===== config.mk =====
export PLATFORM = ihp-sg13g2
export DESIGN_NAME = div_restore_core_flat
export DESIGN_NICKNAME = d
export VERILOG_FILES = /design/src/rtl/div_pkg.sv /design/src/rtl/div_restore_core_if.sv /design/src/rtl/div_restore_step.sv /design/src/rtl/div_restore_core.sv /design/src/flat_wrapper.sv
export SDC_FILE = /design/constraint.sdc
export NUM_CORES = 1
export LEC_CHECK = 0
export BUFFER_PORTS_ARGS = -buffer_cell sg13g2_buf_2
export CAP_MARGIN = 20
export CORE_MARGIN = 17
export CORE_UTILIZATION = 40
export DETAILED_ROUTE_END_ITERATION = 6
export GPL_ROUTABILITY_DRIVEN = 0
export PLACE_DENSITY_LB_ADDON = 0.08
export SETUP_SLACK_MARGIN = 0.3
export SLEW_MARGIN = 40
export SYNTH_ARGS = -nofsm -noshare
export SYNTH_HDL_FRONTEND = slang
export SYNTH_SLANG_ARGS = --single-unit

===== constraint.sdc =====
create_clock -name i_clk -period 1.6 [get_ports i_clk]
set_input_delay 0.08 -clock i_clk [delete_from_list [all_inputs] [get_ports i_clk]]
set_output_delay 0.08 -clock i_clk [all_outputs]
set_load 0.02 [all_outputs]

===== src/rtl/div_pkg.sv =====
// Shared types and constants for the restoring divider family.
package div_pkg;

  localparam int unsigned DIV_WIDTH = 4;

  typedef enum logic [1:0] {
    IDLE = 2'd0,
    LOAD = 2'd1,
    ITER = 2'd2,
    DONE = 2'd3
  } div_state_e;

endpackage


===== src/rtl/div_restore_core_if.sv =====
// Handshake and data bundle between a requester and the restoring divider core.
interface div_restore_core_if import div_pkg::*; #(
  parameter int unsigned WIDTH = DIV_WIDTH
) ();

  logic             i_start;
  logic [WIDTH-1:0] i_dividend;
  logic             o_ld_b;
  logic [WIDTH-1:0] i_divisor;
  logic             o_busy;
  logic             o_done;
  logic [WIDTH-1:0] o_quotient;
  logic [WIDTH-1:0] o_remainder;
  logic             o_div_by_zero;

  modport master (
    output i_start, i_dividend, i_divisor,
    input  o_ld_b, o_busy, o_done, o_quotient, o_remainder, o_div_by_zero
  );

  modport slave (
    input  i_start, i_dividend, i_divisor,
    output o_ld_b, o_busy, o_done, o_quotient, o_remainder, o_div_by_zero
  );

endinterface


===== src/rtl/div_restore_step.sv =====
// One shift/subtract/restore step of an unsigned restoring divider (combinational).
module div_restore_step import div_pkg::*; #(
  parameter int unsigned WIDTH = DIV_WIDTH
) (
  input  logic [WIDTH:0]   i_a,
  input  logic [WIDTH-1:0] i_q,
  input  logic [WIDTH-1:0] i_divisor,
  output logic [WIDTH:0]   o_a,
  output logic [WIDTH-1:0] o_q
);

  logic [2*WIDTH:0] w_shift;
  logic [WIDTH:0]   w_a_sh;
  logic [WIDTH:0]   w_t;

  assign w_shift = {i_a, i_q} << 1;
  assign w_a_sh  = w_shift[2*WIDTH:WIDTH];
  assign w_t     = w_a_sh - {1'b0, i_divisor};

  // A set MSB on the trial difference means it borrowed: keep the shifted value.
  always_comb begin
    o_a = w_t[WIDTH] ? w_a_sh : w_t;
    o_q = w_shift[WIDTH-1:0] | {{(WIDTH-1){1'b0}}, ~w_t[WIDTH]};
  end

endmodule


===== src/rtl/div_restore_core.sv =====
// Iterative restoring divider wrapped around an external divisor register loaded via o_ld_b.
module div_restore_core import div_pkg::*; #(
  parameter int unsigned WIDTH = DIV_WIDTH
) (
  input logic               i_clk,
  input logic               i_rst,
  div_restore_core_if.slave bus
);

  localparam int unsigned CW = $clog2(WIDTH);

  div_state_e       r_state, w_state_next;
  logic [WIDTH:0]   r_a, w_a_next, w_step_a;
  logic [WIDTH-1:0] r_q, w_q_next, w_step_q;
  logic [WIDTH-1:0] r_quotient, w_quotient_next;
  logic [WIDTH-1:0] r_remainder, w_remainder_next;
  logic [CW-1:0]    r_count, w_count_next;
  logic             r_dbz, w_dbz_next;
  logic             r_dbz_pend, w_dbz_pend_next;
  logic             w_ready, w_accept;

  div_restore_step #(
    .WIDTH (WIDTH)
  ) u_step (
    .i_a       (r_a),
    .i_q       (r_q),
    .i_divisor (bus.i_divisor),
    .o_a       (w_step_a),
    .o_q       (w_step_q)
  );

  assign w_ready  = (r_state == IDLE) || (r_state == DONE);
  assign w_accept = w_ready && bus.i_start;

  assign bus.o_ld_b        = w_accept && !i_rst;
  assign bus.o_busy        = (r_state == LOAD) || (r_state == ITER);
  assign bus.o_done        = (r_state == DONE);
  assign bus.o_quotient    = r_quotient;
  assign bus.o_remainder   = r_remainder;
  assign bus.o_div_by_zero = r_dbz;

  always_comb begin
    w_state_next     = r_state;
    w_a_next         = r_a;
    w_q_next         = r_q;
    w_count_next     = r_count;
    w_quotient_next  = r_quotient;
    w_remainder_next = r_remainder;
    w_dbz_next       = r_dbz;
    w_dbz_pend_next  = r_dbz_pend;
    case (r_state)
      IDLE, DONE: begin
        if (w_accept) begin
          w_q_next     = bus.i_dividend;
          w_state_next = LOAD;
        end else begin
          w_state_next = IDLE;
        end
      end
      LOAD: begin
        w_a_next        = '0;
        w_count_next    = CW'(WIDTH - 1);
        // The divisor register has captured its value by now.
        w_dbz_pend_next = (bus.i_divisor == '0);
        w_state_next    = ITER;
      end
      ITER: begin
        w_a_next = w_step_a;
        w_q_next = w_step_q;
        if (r_count == '0) begin
          w_quotient_next  = w_step_q;
          w_remainder_next = w_step_a[WIDTH-1:0];
          w_dbz_next       = r_dbz_pend;
          w_state_next     = DONE;
        end else begin
          w_count_next = r_count - CW'(1);
        end
      end
      default: w_state_next = IDLE;
    endcase
  end

  always_ff @(posedge i_clk or posedge i_rst) begin
    if (i_rst) begin
      r_state     <= IDLE;
      r_a         <= '0;
      r_q         <= '0;
      r_count     <= '0;
      r_quotient  <= '0;
      r_remainder <= '0;
      r_dbz       <= 1'b0;
      r_dbz_pend  <= 1'b0;
    end else begin
      r_state     <= w_state_next;
      r_a         <= w_a_next;
      r_q         <= w_q_next;
      r_count     <= w_count_next;
      r_quotient  <= w_quotient_next;
      r_remainder <= w_remainder_next;
      r_dbz       <= w_dbz_next;
      r_dbz_pend  <= w_dbz_pend_next;
    end
  end

endmodule

===== src/flat_wrapper.sv =====
// flat-port wrapper written by rule: the top's interface ports become plain ports
module div_restore_core_flat import div_pkg::*;
#(
  parameter int unsigned WIDTH = DIV_WIDTH
)
  (i_clk, i_rst, bus_i_start, bus_i_dividend, bus_i_divisor, bus_o_ld_b, bus_o_busy, bus_o_done, bus_o_quotient, bus_o_remainder, bus_o_div_by_zero);
  div_restore_core_if #(.WIDTH(WIDTH)) bus_i ();
  input logic i_clk;
  input logic i_rst;
  input wire logic [$bits(bus_i.i_start)-1:0] bus_i_start;
  input wire logic [$bits(bus_i.i_dividend)-1:0] bus_i_dividend;
  input wire logic [$bits(bus_i.i_divisor)-1:0] bus_i_divisor;
  output wire logic [$bits(bus_i.o_ld_b)-1:0] bus_o_ld_b;
  output wire logic [$bits(bus_i.o_busy)-1:0] bus_o_busy;
  output wire logic [$bits(bus_i.o_done)-1:0] bus_o_done;
  output wire logic [$bits(bus_i.o_quotient)-1:0] bus_o_quotient;
  output wire logic [$bits(bus_i.o_remainder)-1:0] bus_o_remainder;
  output wire logic [$bits(bus_i.o_div_by_zero)-1:0] bus_o_div_by_zero;
  assign bus_i.i_start = bus_i_start;
  assign bus_i.i_dividend = bus_i_dividend;
  assign bus_i.i_divisor = bus_i_divisor;
  assign bus_o_ld_b = bus_i.o_ld_b;
  assign bus_o_busy = bus_i.o_busy;
  assign bus_o_done = bus_i.o_done;
  assign bus_o_quotient = bus_i.o_quotient;
  assign bus_o_remainder = bus_i.o_remainder;
  assign bus_o_div_by_zero = bus_i.o_div_by_zero;
  div_restore_core #(.WIDTH(WIDTH)) u_core (.i_clk(i_clk), .i_rst(i_rst), .bus(bus_i));
endmodule

==> reports/results.tsv, run 1 <==
stage	metric	value	unit
sta	finalMaxSlewViolations	0	
synth	yosys_warnings	1	
synth	syn_inst	161	
sta	rsz0062_at_grt	no	
die	die_x	112	um
synth	yosysSeqAreaShare	43.7	%
placed_design	dp.cells	188	
pwr	p_leak	0.205	uW
global_route	grt_overflow_total	0	
clock_network	clk_pin_slew	0.04	ns
sta	tightest_slew	0.252	ns
die	nWellTaps	0	
synth	syn_avg_cell_area	15.3	um2
route	wire_per_inst	23.5	um
sta	period_share	73.6	%
worst_setup_path	rrSetupSlack	0.42	ns
global_route	grt_pass1_vias	1257	
die	start_util	41.9	%
final_layout	nFillCells	371	
clock_network	cts_tree	built	
sta	setup-violations-final	0	
worst_setup_path	crit_fanout	8	
route	ant_nets	0	
sta	fin_crit	1.18	ns
clock_network	cts-root-buf	buf_4	
placed_design	hpwl	3650	um
final_layout	seq_area	0.00108	mm2
worst_setup_path	worstSetupPathType	reg -> reg	
global_route	grt_antenna_before_repair	0	
global_route	grt_usage	5.35	%
die	num_rows	20	
route	firstDrtPassIters	4	
route	drt_iter0_drc	64	
clock_network	cts_buffers	5	
clock_network	clk_path_buf_depth	2	
pwr	powerDensity	842	mW/mm2
worst_hold_path	min_to	u_core.r_q[2]$_DFFE_PP0P_	
global_route	grt_pass1_wl	7620	um
sta	max_clock_freq	850	MHz
sta	setup_tns	0	ns
clock_network	postCtsResizedCells	0	
final_layout	antennaDiodeCount	0	
route	routed-wl-metal4	63	um
clock_network	htree_levels	2	
die	die_h	112	um
clock_network	clkSinkCount	22	
final_layout	fin_nets	206	
synth	synthDominantCellAreaShare	43.7	%
final_layout	areaGrowthSynthToFinish	12.6	%
die	boundaryPins	23	
sta	relSlewSlack	89.9	%
sta	skew	0.00373	ns
worst_setup_path	cpPeakStageDelay	0.24	ns
route	wl_metal2	2530	um
pwr	peakVddDrop	0.00802	V
route	vias_per_cell	6.33	
worst_setup_path	cp.required	1.66	ns
worst_setup_path	path_cells	nand2b_1 > o21ai_1 > a221oi_1 > buf_2 > a21o_1 > nand4_1	
die	fp.dieArea	0.0127	mm2
sta	setup_slack	0.423	ns
worst_setup_path	cp-start-kind	register	
synth	yosysUniqueCellTypes	29	
route	vias	1234	
worst_setup_path	cp_data_arrival_time	1.24	ns
global_route	grt_max_degree	9	
die	coreArea	0.00588	mm2
worst_hold_path	worstHoldStart	bus_i_dividend[2]	
synth	ys_ff_latch	22	
run	maxCapViolCount	0	
worst_setup_path	r2r-start	u_core.r_q[3]$_DFFE_PP0P_	
route	drc	0	
worst_setup_path	cp-startpoint	u_core.r_q[3]$_DFFE_PP0P_	
final_layout	fin_cells	195	
worst_setup_path	r2r_end	u_core.bus.o_remainder[1]$_DFFE_PP0P_	
clock_network	ctsHoldBuffers	0	
worst_setup_path	endpoint_kind	register	
synth	synth_area	0.00246	mm2
placed_design	dp_slack	0.375	ns
worst_hold_path	hp-class	in -> reg	
sta	hold_viol	0	
synth	yosys.area.top_type	dfrbpq_1	
placed_design	port_buffers	22	
route	drt-total-wl	4570	um
clock_network	clock_latency	0.19	ns
route	dr_wl_metal3	1980	um
run_status	status	completed	
synth	synthTopCellsByArea	dfrbpq_1 (44%), nand2_1 (6.2%), o21ai_1 (5.5%), mux2_1 (4.4%), nand4_1 (3.5%)	
worst_setup_path	reg2regPathDepth	6	
worst_setup_path	slowest_stage	dfrbpq_1	
clock_network	cts_setup_buffers	0	
final_layout	drive_above_1_share	21.0	%
synth	syn_nets	172	
sta	drv_fanout	0	
worst_hold_path	min_path_cells	3	
final_layout	multi_input_area	0.00128	mm2
[metrics by stage]
| stage | hold WS (ns) | cell area (um2) | util, % | power [uW] |
|---|---|---|---|---|
| 2_1_floorplan | 0.199 | 2460 | - | 1850 |
| 4_1_cts | 0.0809 | 2750 | 46.8 | 2330 |
| 6_report | 0.0852 | 2770 | 47.2 | 2340 |
| 5_1_grt | 0.0834 | 2770 | 47.2 | 2510 |
| 3_3_place_gp | 0.270 | 2670 | 45.3 | 2070 |
| 3_5_place_dp | 0.276 | 2670 | 45.3 | 2090 |
[registers in the layout (all words and copies together), names as in the netlist]
signal / flops
u_core.bus.o_remainder: 4
u_core.r_dbz_pend: 1
u_core.r_count: 2
u_core.r_q: 4
u_core.r_a: 4
u_core.r_state: 2
u_core.bus.o_div_by_zero: 1
u_core.bus.o_quotient: 4
[Yosys cell counts]
library cell and number:
a21o_1 5, nor2_1 10, nor2b_1 8, o21ai_1 15, or3_1 1, buf_1 2, nor2b_2 2, nand2_1 21
nor3_2 1, inv_1 9, a22oi_1 5, and2_1 3, a221oi_1 5, nor3_1 7, nand3_1 6, and3_1 3
buf_8 2, or2_1 2, and4_1 1, a21oi_1 3, nand4_1 8, xnor2_1 1, or3_2 2, mux2_2 1
nand2b_1 6, dfrbpq_1 22, buf_2 2, mux2_1 6, nor4_1 2
[worst max-delay path, delay by kind of cell (launching register included)]
kind                   cells  cell delay, ns
AND/OR/NAND/NOR            2            0.20
buffers and inverters      1            0.16
AO/OA/AOI/OAI              3            0.44
flip-flops                 1            0.24
[layout make-up]
type	instances	area share [%]
clock inverters	2	0.392
multi-input cells	124	46.1
clock buffers	5	2.62
inverters	9	1.77
flip-flops and latches	22	38.8
repair buffers	33	10.3
[how the worst max path moves through the flow]
| stage | end | slack (ns) | depth (start not counted) |
|---|---|---|---|
| after global routing | u_core.bus.o_remainder[1]$_DFFE_PP0P_ | 0.30 | 6 |
| after floorplan | u_core.bus.o_remainder[0]$_DFFE_PP0P_ | 0.55 | 7 |
| final | u_core.bus.o_remainder[1]$_DFFE_PP0P_ | 0.42 | 6 |
| after global placement | u_core.bus.o_remainder[3]$_DFFE_PP0P_ | 0.38 | 6 |
| after detailed placement | u_core.bus.o_remainder[1]$_DFFE_PP0P_ | 0.38 | 6 |
| after CTS | bus_o_ld_b | 0.30 | 5 |
[logic make-up after synthesis]
family                 synth area share (%)
AND/OR/NAND/NOR                        30.9
AO/OA/AOI/OAI                          14.4
multiplexers                           5.23
buffers and inverters                  5.23
XOR/XNOR                              0.589
flip-flops                             43.7
[routing by layer]
layer | global-route usage, % | vias up | part of all wire (%)
Metal1 | - | 659 | -
Metal2 | 13.6 | 559 | 55
Metal3 | 8.41 | 16 | 43
Metal4 | 0 | 0 | 1.4
Metal5 | 0 | - | 0
[power breakdown]
part	internal (uW)	switching, uW	total, uW
clock	119	120	239
combinational	375	517	892
sequential	1080	124	1200
[cell usage in the layout (no fill, tap or decap), types with 7 or more instances in the layout]
master	n
nand2_1	21
buf_1	8
nor3_1	7
dfrbpq_1	22
buf_2	25
o21ai_1	15
nand4_1	8
nor2_1	9
inv_1	11
Note: power is estimated with default switching activity, not from simulation.
==> inputs of run 2 (changes only) <==
==> constraint.sdc (replaced) <==
create_clock -name i_clk -period 1.05 [get_ports i_clk]
set_input_delay 0.0525 -clock i_clk [delete_from_list [all_inputs] [get_ports i_clk]]
set_output_delay 0.0525 -clock i_clk [all_outputs]
set_load 0.02 [all_outputs]
==> run 2 against run 1 <==
  * The run now ends with negative setup slack unresolved
  * Via count is 25% higher
  * Worst hold slack worse by 0.028 ns
  * First-iteration DRC count is 48% higher
  * Clock power is 55% higher
  * Sequential share of layout area is 8.6 points lower
  * Critical path depth stayed put
  * Total power is 100% higher
  * Die area stayed put
  * Flip-flop and latch count stayed put
  * Design area is 30% higher
  * Register-to-register slack worse by 0.48 ns
  * Clock skew is 0.0015 ns lower
  * Critical endpoint unchanged
  * Largest power group is now combinational logic
==> reports/results.tsv, run 2 (synthesized netlist as in run 1, its figures left out) <==
stage	metric	value	unit	change
worst_setup_path	worstSetupPathType	reg -> reg		unchanged
die	nWellTaps	0		unchanged
route	drt-total-wl	5980	um	was 4570 um
route	wire_per_inst	23.5	um	about the same
worst_setup_path	r2r-start	u_core.r_a[0]$_DFFE_PP0P_		was u_core.r_q[3]$_DFFE_PP0P_
sta	finalMaxSlewViolations	0		unchanged
worst_setup_path	endpoint_kind	register		unchanged
worst_setup_path	crit_fanout	8		unchanged
clock_network	cts_tree	built		unchanged
sta	rsz0062_at_grt	yes		was no
clock_network	clkSinkCount	22		unchanged
clock_network	clk_path_buf_depth	2		unchanged
worst_setup_path	r2r_end	u_core.bus.o_remainder[1]$_DFFE_PP0P_		unchanged
sta	skew	0.00226	ns	was 0.00373 ns
worst_setup_path	cp_top_family	compound AO/OA/AOI/OAI gates		unchanged
sta	period_share	105	%	was 73.6%
route	firstDrtPassIters	4		unchanged
die	boundaryPins	23		unchanged
pwr	p_leak	0.171	uW	was 0.205 uW
die	num_rows	20		unchanged
die	start_util	41.9	%	unchanged
global_route	grt_usage	6.59	%	was 5.35%
clock_network	cts_buffers	5		unchanged
sta	fin_crit	1.11	ns	was 1.18 ns
die	fp.dieArea	0.0127	mm2	unchanged
sta	tightest_slew	0.259	ns	was 0.252 ns
final_layout	fin_nets	266		was 206
worst_setup_path	path_cells	nor2b_2 > o21ai_1 > a221oi_1 > buf_2 > a21o_1 > nand4_1		was nand2b_1 > o21ai_1 > a221oi_1 > buf_2 > a21o_1 > nand4_1
sta	drv_fanout	0		unchanged
worst_hold_path	worstHoldStart	bus_i_dividend[0]		was bus_i_dividend[2]
worst_setup_path	cp.required	1.12	ns	was 1.66 ns
worst_hold_path	hp-class	in -> reg		unchanged
clock_network	clock_latency	0.19	ns	about the same
pwr	powerDensity	1310	mW/mm2	was 842 mW/mm2
final_layout	layout_common_cells	buf_1 (46), buf_2 (33), nand2_1 (17), o21ai_1 (15), dfrbpq_1 (15)		was buf_2 (25), dfrbpq_1 (22), nand2_1 (21), o21ai_1 (15), inv_1 (11)
placed_design	port_buffers	22		unchanged
worst_hold_path	min_to	u_core.r_q[0]$_DFFE_PP0P_		was u_core.r_q[2]$_DFFE_PP0P_
final_layout	fin_cells	255		was 195
sta	setup_tns	-0.318	ns	was 0 ns
global_route	grt_overflow_total	0		unchanged
sta	max_clock_freq	904	MHz	was 850 MHz
worst_setup_path	rrSetupSlack	-0.06	ns	was 0.42 ns
clock_network	clk_pin_slew	0.04	ns	about the same
die	die_h	112	um	unchanged
sta	relSlewSlack	89.7	%	was 89.9%
worst_setup_path	path_buf_inv	1		unchanged
placed_design	hpwl	3980	um	was 3650 um
route	vias	1537		was 1,234
final_layout	final_common_cell	buf_1		was buf_2
placed_design	dp.cells	213		was 188
final_layout	nFillCells	310		was 371
die	die_x	112	um	unchanged
die	coreArea	0.00588	mm2	unchanged
run	maxCapViolCount	0		unchanged
route	ant_nets	0		unchanged
run_status	violations	negative setup slack		
global_route	grt_max_degree	9		unchanged
worst_setup_path	cp-start-kind	register		unchanged
sta	hold_ws	0.0575	ns	was 0.0852 ns
final_layout	drive_above_1_share	34.1	%	was 21.0%
run_status	status	finished, violations left		was completed
worst_hold_path	min_path_cells	3		unchanged
final_layout	antennaDiodeCount	0		unchanged
global_route	grt_pass1_wl	9300	um	was 7620 um
route	vias_per_cell	6.03		was 6.33
sta	setup_slack	-0.0567	ns	was 0.423 ns
global_route	grt_antenna_before_repair	0		unchanged
worst_setup_path	slowest_stage	dfrbpq_2		was dfrbpq_1
route	drt_iter0_drc	95		was 64
final_layout	areaGrowthSynthToFinish	46.2	%	was 12.6%
clock_network	ctsHoldBuffers	0		unchanged
worst_setup_path	cp_data_arrival_time	1.17	ns	was 1.24 ns
worst_setup_path	cpPeakStageDelay	0.21	ns	was 0.24 ns
sta	setup-violations-final	9		was 0
pwr	peakVddDrop	0.0179	V	was 0.00802 V
global_route	grt_pass1_vias	1525		was 1,257
clock_network	cts-root-buf	buf_4		unchanged
clock_network	htree_levels	2		unchanged
route	drc	0		unchanged
sta	hold_viol	0		unchanged
worst_setup_path	reg2regPathDepth	6		unchanged
==> run 2: cell count changes in the layout (fill, tap and decap cells not counted), sizes merged <==
cell	change
buf	+60
==> run 2: worst max-delay path by stage <==
stage,from,to,slack (ns),cells after the start
final,u_core.r_a[0]$_DFFE_PP0P_,u_core.bus.o_remainder[1]$_DFFE_PP0P_,-0.06,6
after global routing,u_core.r_a[0]$_DFFE_PP0P_,u_core.bus.o_remainder[1]$_DFFE_PP0P_,-0.15,6
after CTS,u_core.r_a[0]$_DFFE_PP0P_,u_core.bus.o_remainder[0]$_DFFE_PP0P_,-0.01,6
after detailed placement,u_core.r_a[0]$_DFFE_PP0P_,u_core.bus.o_remainder[0]$_DFFE_PP0P_,-0.04,6
after global placement,u_core.r_a[2]$_DFFE_PP0P_,u_core.bus.o_remainder[0]$_DFFE_PP0P_,-0.006,6
after floorplan,u_core.r_a[0]$_DFFE_PP0P_,u_core.bus.o_remainder[0]$_DFFE_PP0P_,0.03,7
==> run 2: report_power, final <==
group	internal, uW	switching (uW)
registers	1670	182
clock network	181	189
logic	1370	1140
total	3210	1510
==> run 2: tightest hold or removal path: stages <==
cell and delay (ns):
buf_2 0.06, nor2_1 0.07, a221oi_1 0.04
==> run 2: cell type report <==
| type | instances | area (um2) | area share [%] |
|---|---|---|---|
| clock buffers | 5 | 72.6 | 2.01 |
| inverters | 9 | 63.5 | 1.76 |
| flip-flops and latches | 22 | 1090 | 30.3 |
| repair buffers | 93 | 1030 | 28.5 |
| multi-input cells | 124 | 1340 | 37.1 |
| clock inverters | 2 | 10.9 | 0.302 |
==> run 2: what timing repair did <==
action	in CTS	in global routing
pin swaps	14	18
endpoints found under the setup margin	24	25
resized for setup	40	20
hold endpoints to repair	0	0
setup buffers	26	9
==> run 2: stage by stage <==
step                      worst slack (ns)  util [%]  cell area (um2)  power [uW]
after floorplan                     0.0307         -             2500        2850
after global placement            -0.00555      48.9             2870        3330
after detailed placement           -0.0366      48.9             2870        3360
after CTS                          -0.0128      58.3             3430        4390
after global routing                -0.148      61.3             3600        5010
final                              -0.0567      61.3             3600        4720
==> run 2: layer usage <==
metal	track usage, %	wire length, um	share of wire, %
Metal5	0.117	37	0.62
Metal4	0.229	276	4.6
Metal3	9.65	2370	40
Metal2	17.3	3290	55
==> inputs of run 3 (changes only) <==
==> constraint.sdc (replaced) <==
create_clock -name i_clk -period 1.2 [get_ports i_clk]
set_input_delay 0.18 -clock i_clk [delete_from_list [all_inputs] [get_ports i_clk]]
set_output_delay 0.18 -clock i_clk [all_outputs]
set_load 0.02 [all_outputs]
==> run 3 against run 2 <==
  * The run now ends clean
  * Clock power shrank 13%
  * Wire length shrank 7.8%
  * Die area is the same
  * Non-clock buffer count shrank 15
  * Global-route usage shrank 0.61 points
  * Worst hold slack gained 0.12 ns
  * Setup slack gained 0.16 ns
  * First-iteration DRC count grew 33%
  * Clock skew grew 0.0013 ns
  * Total power shrank 18%
  * Design area shrank 5.5%
  * Combinational power shrank 23%
  * Critical endpoint is now u_core.bus.o_remainder[2]$_DFFE_PP0P_
  * Highest routed layer is now Metal4
==> reports/results.tsv, run 3 (synthesized netlist as in run 1, its figures left out) <==
stage	metric	value	unit	change
route	ant_nets	0		unchanged
global_route	grt_overflow_total	0		unchanged
sta	rsz0062_at_grt	yes		unchanged
worst_hold_path	hp-class	in -> reg		unchanged
worst_setup_path	cp.required	1.27	ns	was 1.12 ns
die	num_rows	20		unchanged
final_layout	fin_util	57.9	%	was 61.3%
worst_setup_path	cp_top_family	compound AO/OA/AOI/OAI gates		unchanged
clock_network	clk_path_buf_depth	2		unchanged
global_route	grt_pass1_vias	1397		was 1,525
sta	drv_fanout	0		unchanged
final_layout	areaGrowthSynthToFinish	38.1	%	was 46.2%
sta	setup_slack	0.106	ns	was -0.0567 ns
die	start_util	41.9	%	unchanged
route	routed-wl-metal4	194	um	was 276 um
worst_setup_path	endpoint_kind	register		unchanged
sta	relSlewSlack	89.6	%	was 89.7%
clock_network	clock_latency	0.19	ns	about the same
route	drt-total-wl	5510	um	was 5980 um
sta	max_clock_freq	914	MHz	was 904 MHz
final_layout	fin_cells	240		was 255
global_route	grt_max_degree	9		unchanged
route	firstDrtPassIters	4		unchanged
clock_network	clk_pin_slew	0.04	ns	about the same
sta	period_share	91.2	%	was 105%
pwr	powerDensity	1140	mW/mm2	was 1310 mW/mm2
final_layout	antennaDiodeCount	0		unchanged
clock_network	ctsHoldBuffers	0		unchanged
final_layout	final_common_cell	buf_1		unchanged
route	drt_iter0_drc	126		was 95
placed_design	hpwl	3870	um	was 3980 um
final_layout	drive_above_1_share	30.4	%	was 34.1%
sta	hold_viol	0		unchanged
clock_network	cts_buffers	5		unchanged
worst_setup_path	slowest_stage	dfrbpq_2		unchanged
run	maxCapViolCount	0		unchanged
sta	skew	0.00360	ns	was 0.00226 ns
clock_network	clkSinkCount	22		unchanged
worst_setup_path	path_buf_inv	2		was 1
sta	fin_crit	1.09	ns	was 1.11 ns
clock_network	htree_levels	2		unchanged
die	die_h	112	um	unchanged
route	drc	0		unchanged
worst_setup_path	worstSetupPathType	reg -> reg		unchanged
final_layout	fin_nets	251		was 266
final_layout	layout_common_cells	buf_1 (41), buf_2 (26), nand2_1 (18), o21ai_1 (15), dfrbpq_1 (15)		was buf_1 (46), buf_2 (33), nand2_1 (17), o21ai_1 (15), dfrbpq_1 (15)
sta	setup-violations-final	0		was 9
route	vias	1450		was 1,537
route	wire_per_inst	23.0	um	was 23.5 um
sta	tightest_slew	0.260	ns	was 0.259 ns
die	fp.dieArea	0.0127	mm2	unchanged
worst_setup_path	cpPeakStageDelay	0.21	ns	about the same
run_status	status	completed		was finished, violations left
sta	finalMaxSlewViolations	0		unchanged
placed_design	dp_slack	0.00403	ns	was -0.0366 ns
die	coreArea	0.00588	mm2	unchanged
die	boundaryPins	23		unchanged
placed_design	port_buffers	22		unchanged
die	nWellTaps	0		unchanged
worst_setup_path	crit_fanout	3		was 8
die	die_x	112	um	unchanged
pwr	p_leak	0.176	uW	was 0.171 uW
route	dr_wl_metal3	2190	um	was 2370 um
route	wl_metal2	3130	um	was 3290 um
sta	setup_tns	0	ns	was -0.318 ns
global_route	grt_pass1_wl	8360	um	was 9300 um
global_route	grt_antenna_before_repair	0		unchanged
worst_setup_path	cp-start-kind	register		unchanged
pwr	peakVddDrop	0.0106	V	was 0.0179 V
placed_design	dp.cells	205		was 213
clock_network	cts-root-buf	buf_4		unchanged
clock_network	cts_tree	built		unchanged
route	vias_per_cell	6.04		was 6.03
worst_setup_path	cp_data_arrival_time	1.16	ns	was 1.17 ns
worst_setup_path	path_cells	nand2b_1 > o21ai_1 > buf_1 > buf_2 > mux2_2 > and4_1 > o21ai_1		was nor2b_2 > o21ai_1 > a221oi_1 > buf_2 > a21o_1 > nand4_1
global_route	grt_usage	5.98	%	was 6.59%
worst_setup_path	crit_top_cell	o21ai_1		
[run 3: cell types whose count changed in the layout (fill, tap and decap cells not counted), moves of 3 or more]
cell	delta
buf_2	-7
nor2_2	-3
buf_1	-5
nor2_1	+3
[run 3: layout make-up]
type                    count  area, um2
fillers                   331       2470
inverters                   9       63.5
repair buffers             78        836
clock inverters             2       10.9
clock buffers               5       72.6
flip-flops and latches     22       1090
multi-input cells         124       1330
[run 3: power by group]
part | internal [uW] | switching, uW
Clock | 159 | 162
Combinational | 1020 | 901
Sequential | 1460 | 172
[run 3: layer usage]
metal   share of wire, %  up-vias  global-route usage, %
Metal1                 -      754                      -
Metal2                57      660                   15.9
Metal3                40       36                   8.93
Metal4               3.5        0                      0
Metal5                 0        -                      0
[run 3: timing repair]
item / in CTS / in global routing
pin swaps: 10 / 10
gates resized for setup: 39 / 13
gates cloned: 0 / 0
setup buffers: 17 / 11
setup endpoints to repair: 21 / 22
[run 3: per-stage QoR]
| step | hold slack (ns) | instance area, um2 | total power, uW |
|---|---|---|---|
| floorplan | 0.286 | 2480 | 2470 |
| CTS | 0.173 | 3230 | 3610 |
| detailed placement | 0.278 | 2810 | 2890 |
| global route | 0.170 | 3400 | 4100 |
| global placement | 0.273 | 2810 | 2860 |
| finish | 0.174 | 3400 | 3870 |
[run 3: path summary, 6_finish.rpt]
| check | from | cells past startpoint | to | slack, ns |
|---|---|---|---|---|
| setup / recovery | u_core.r_q[3]$_DFFE_PP0P_ | 7 | u_core.bus.o_remainder[2]$_DFFE_PP0P_ | 0.11 |
| min in group asynchronous | i_rst | 2 | u_core.r_state[0]$_DFFE_PP0P_ | 0.35 |
| hold / removal | bus_i_dividend[0] | 3 | u_core.r_q[0]$_DFFE_PP0P_ | 0.17 |
| max in group asynchronous | i_rst | 3 | u_core.bus.o_remainder[0]$_DFFE_PP0P_ | 0.61 |
| hold reg to reg | u_core.bus.o_quotient[0]$_DFFE_PP0P_ | 2 | u_core.bus.o_quotient[0]$_DFFE_PP0P_ | 0.29 |
| setup reg to reg | u_core.r_q[3]$_DFFE_PP0P_ | 7 | u_core.bus.o_remainder[2]$_DFFE_PP0P_ | 0.11 |
[run 3: tightest hold or removal path: cells and delay by family]
| family | cells | cell delay, ns |
|---|---|---|
| and+or+nand+nor | 1 | 0.06 |
| buffers and inverters | 1 | 0.06 |
| AOI/OAI and AO/OA | 1 | 0.04 |
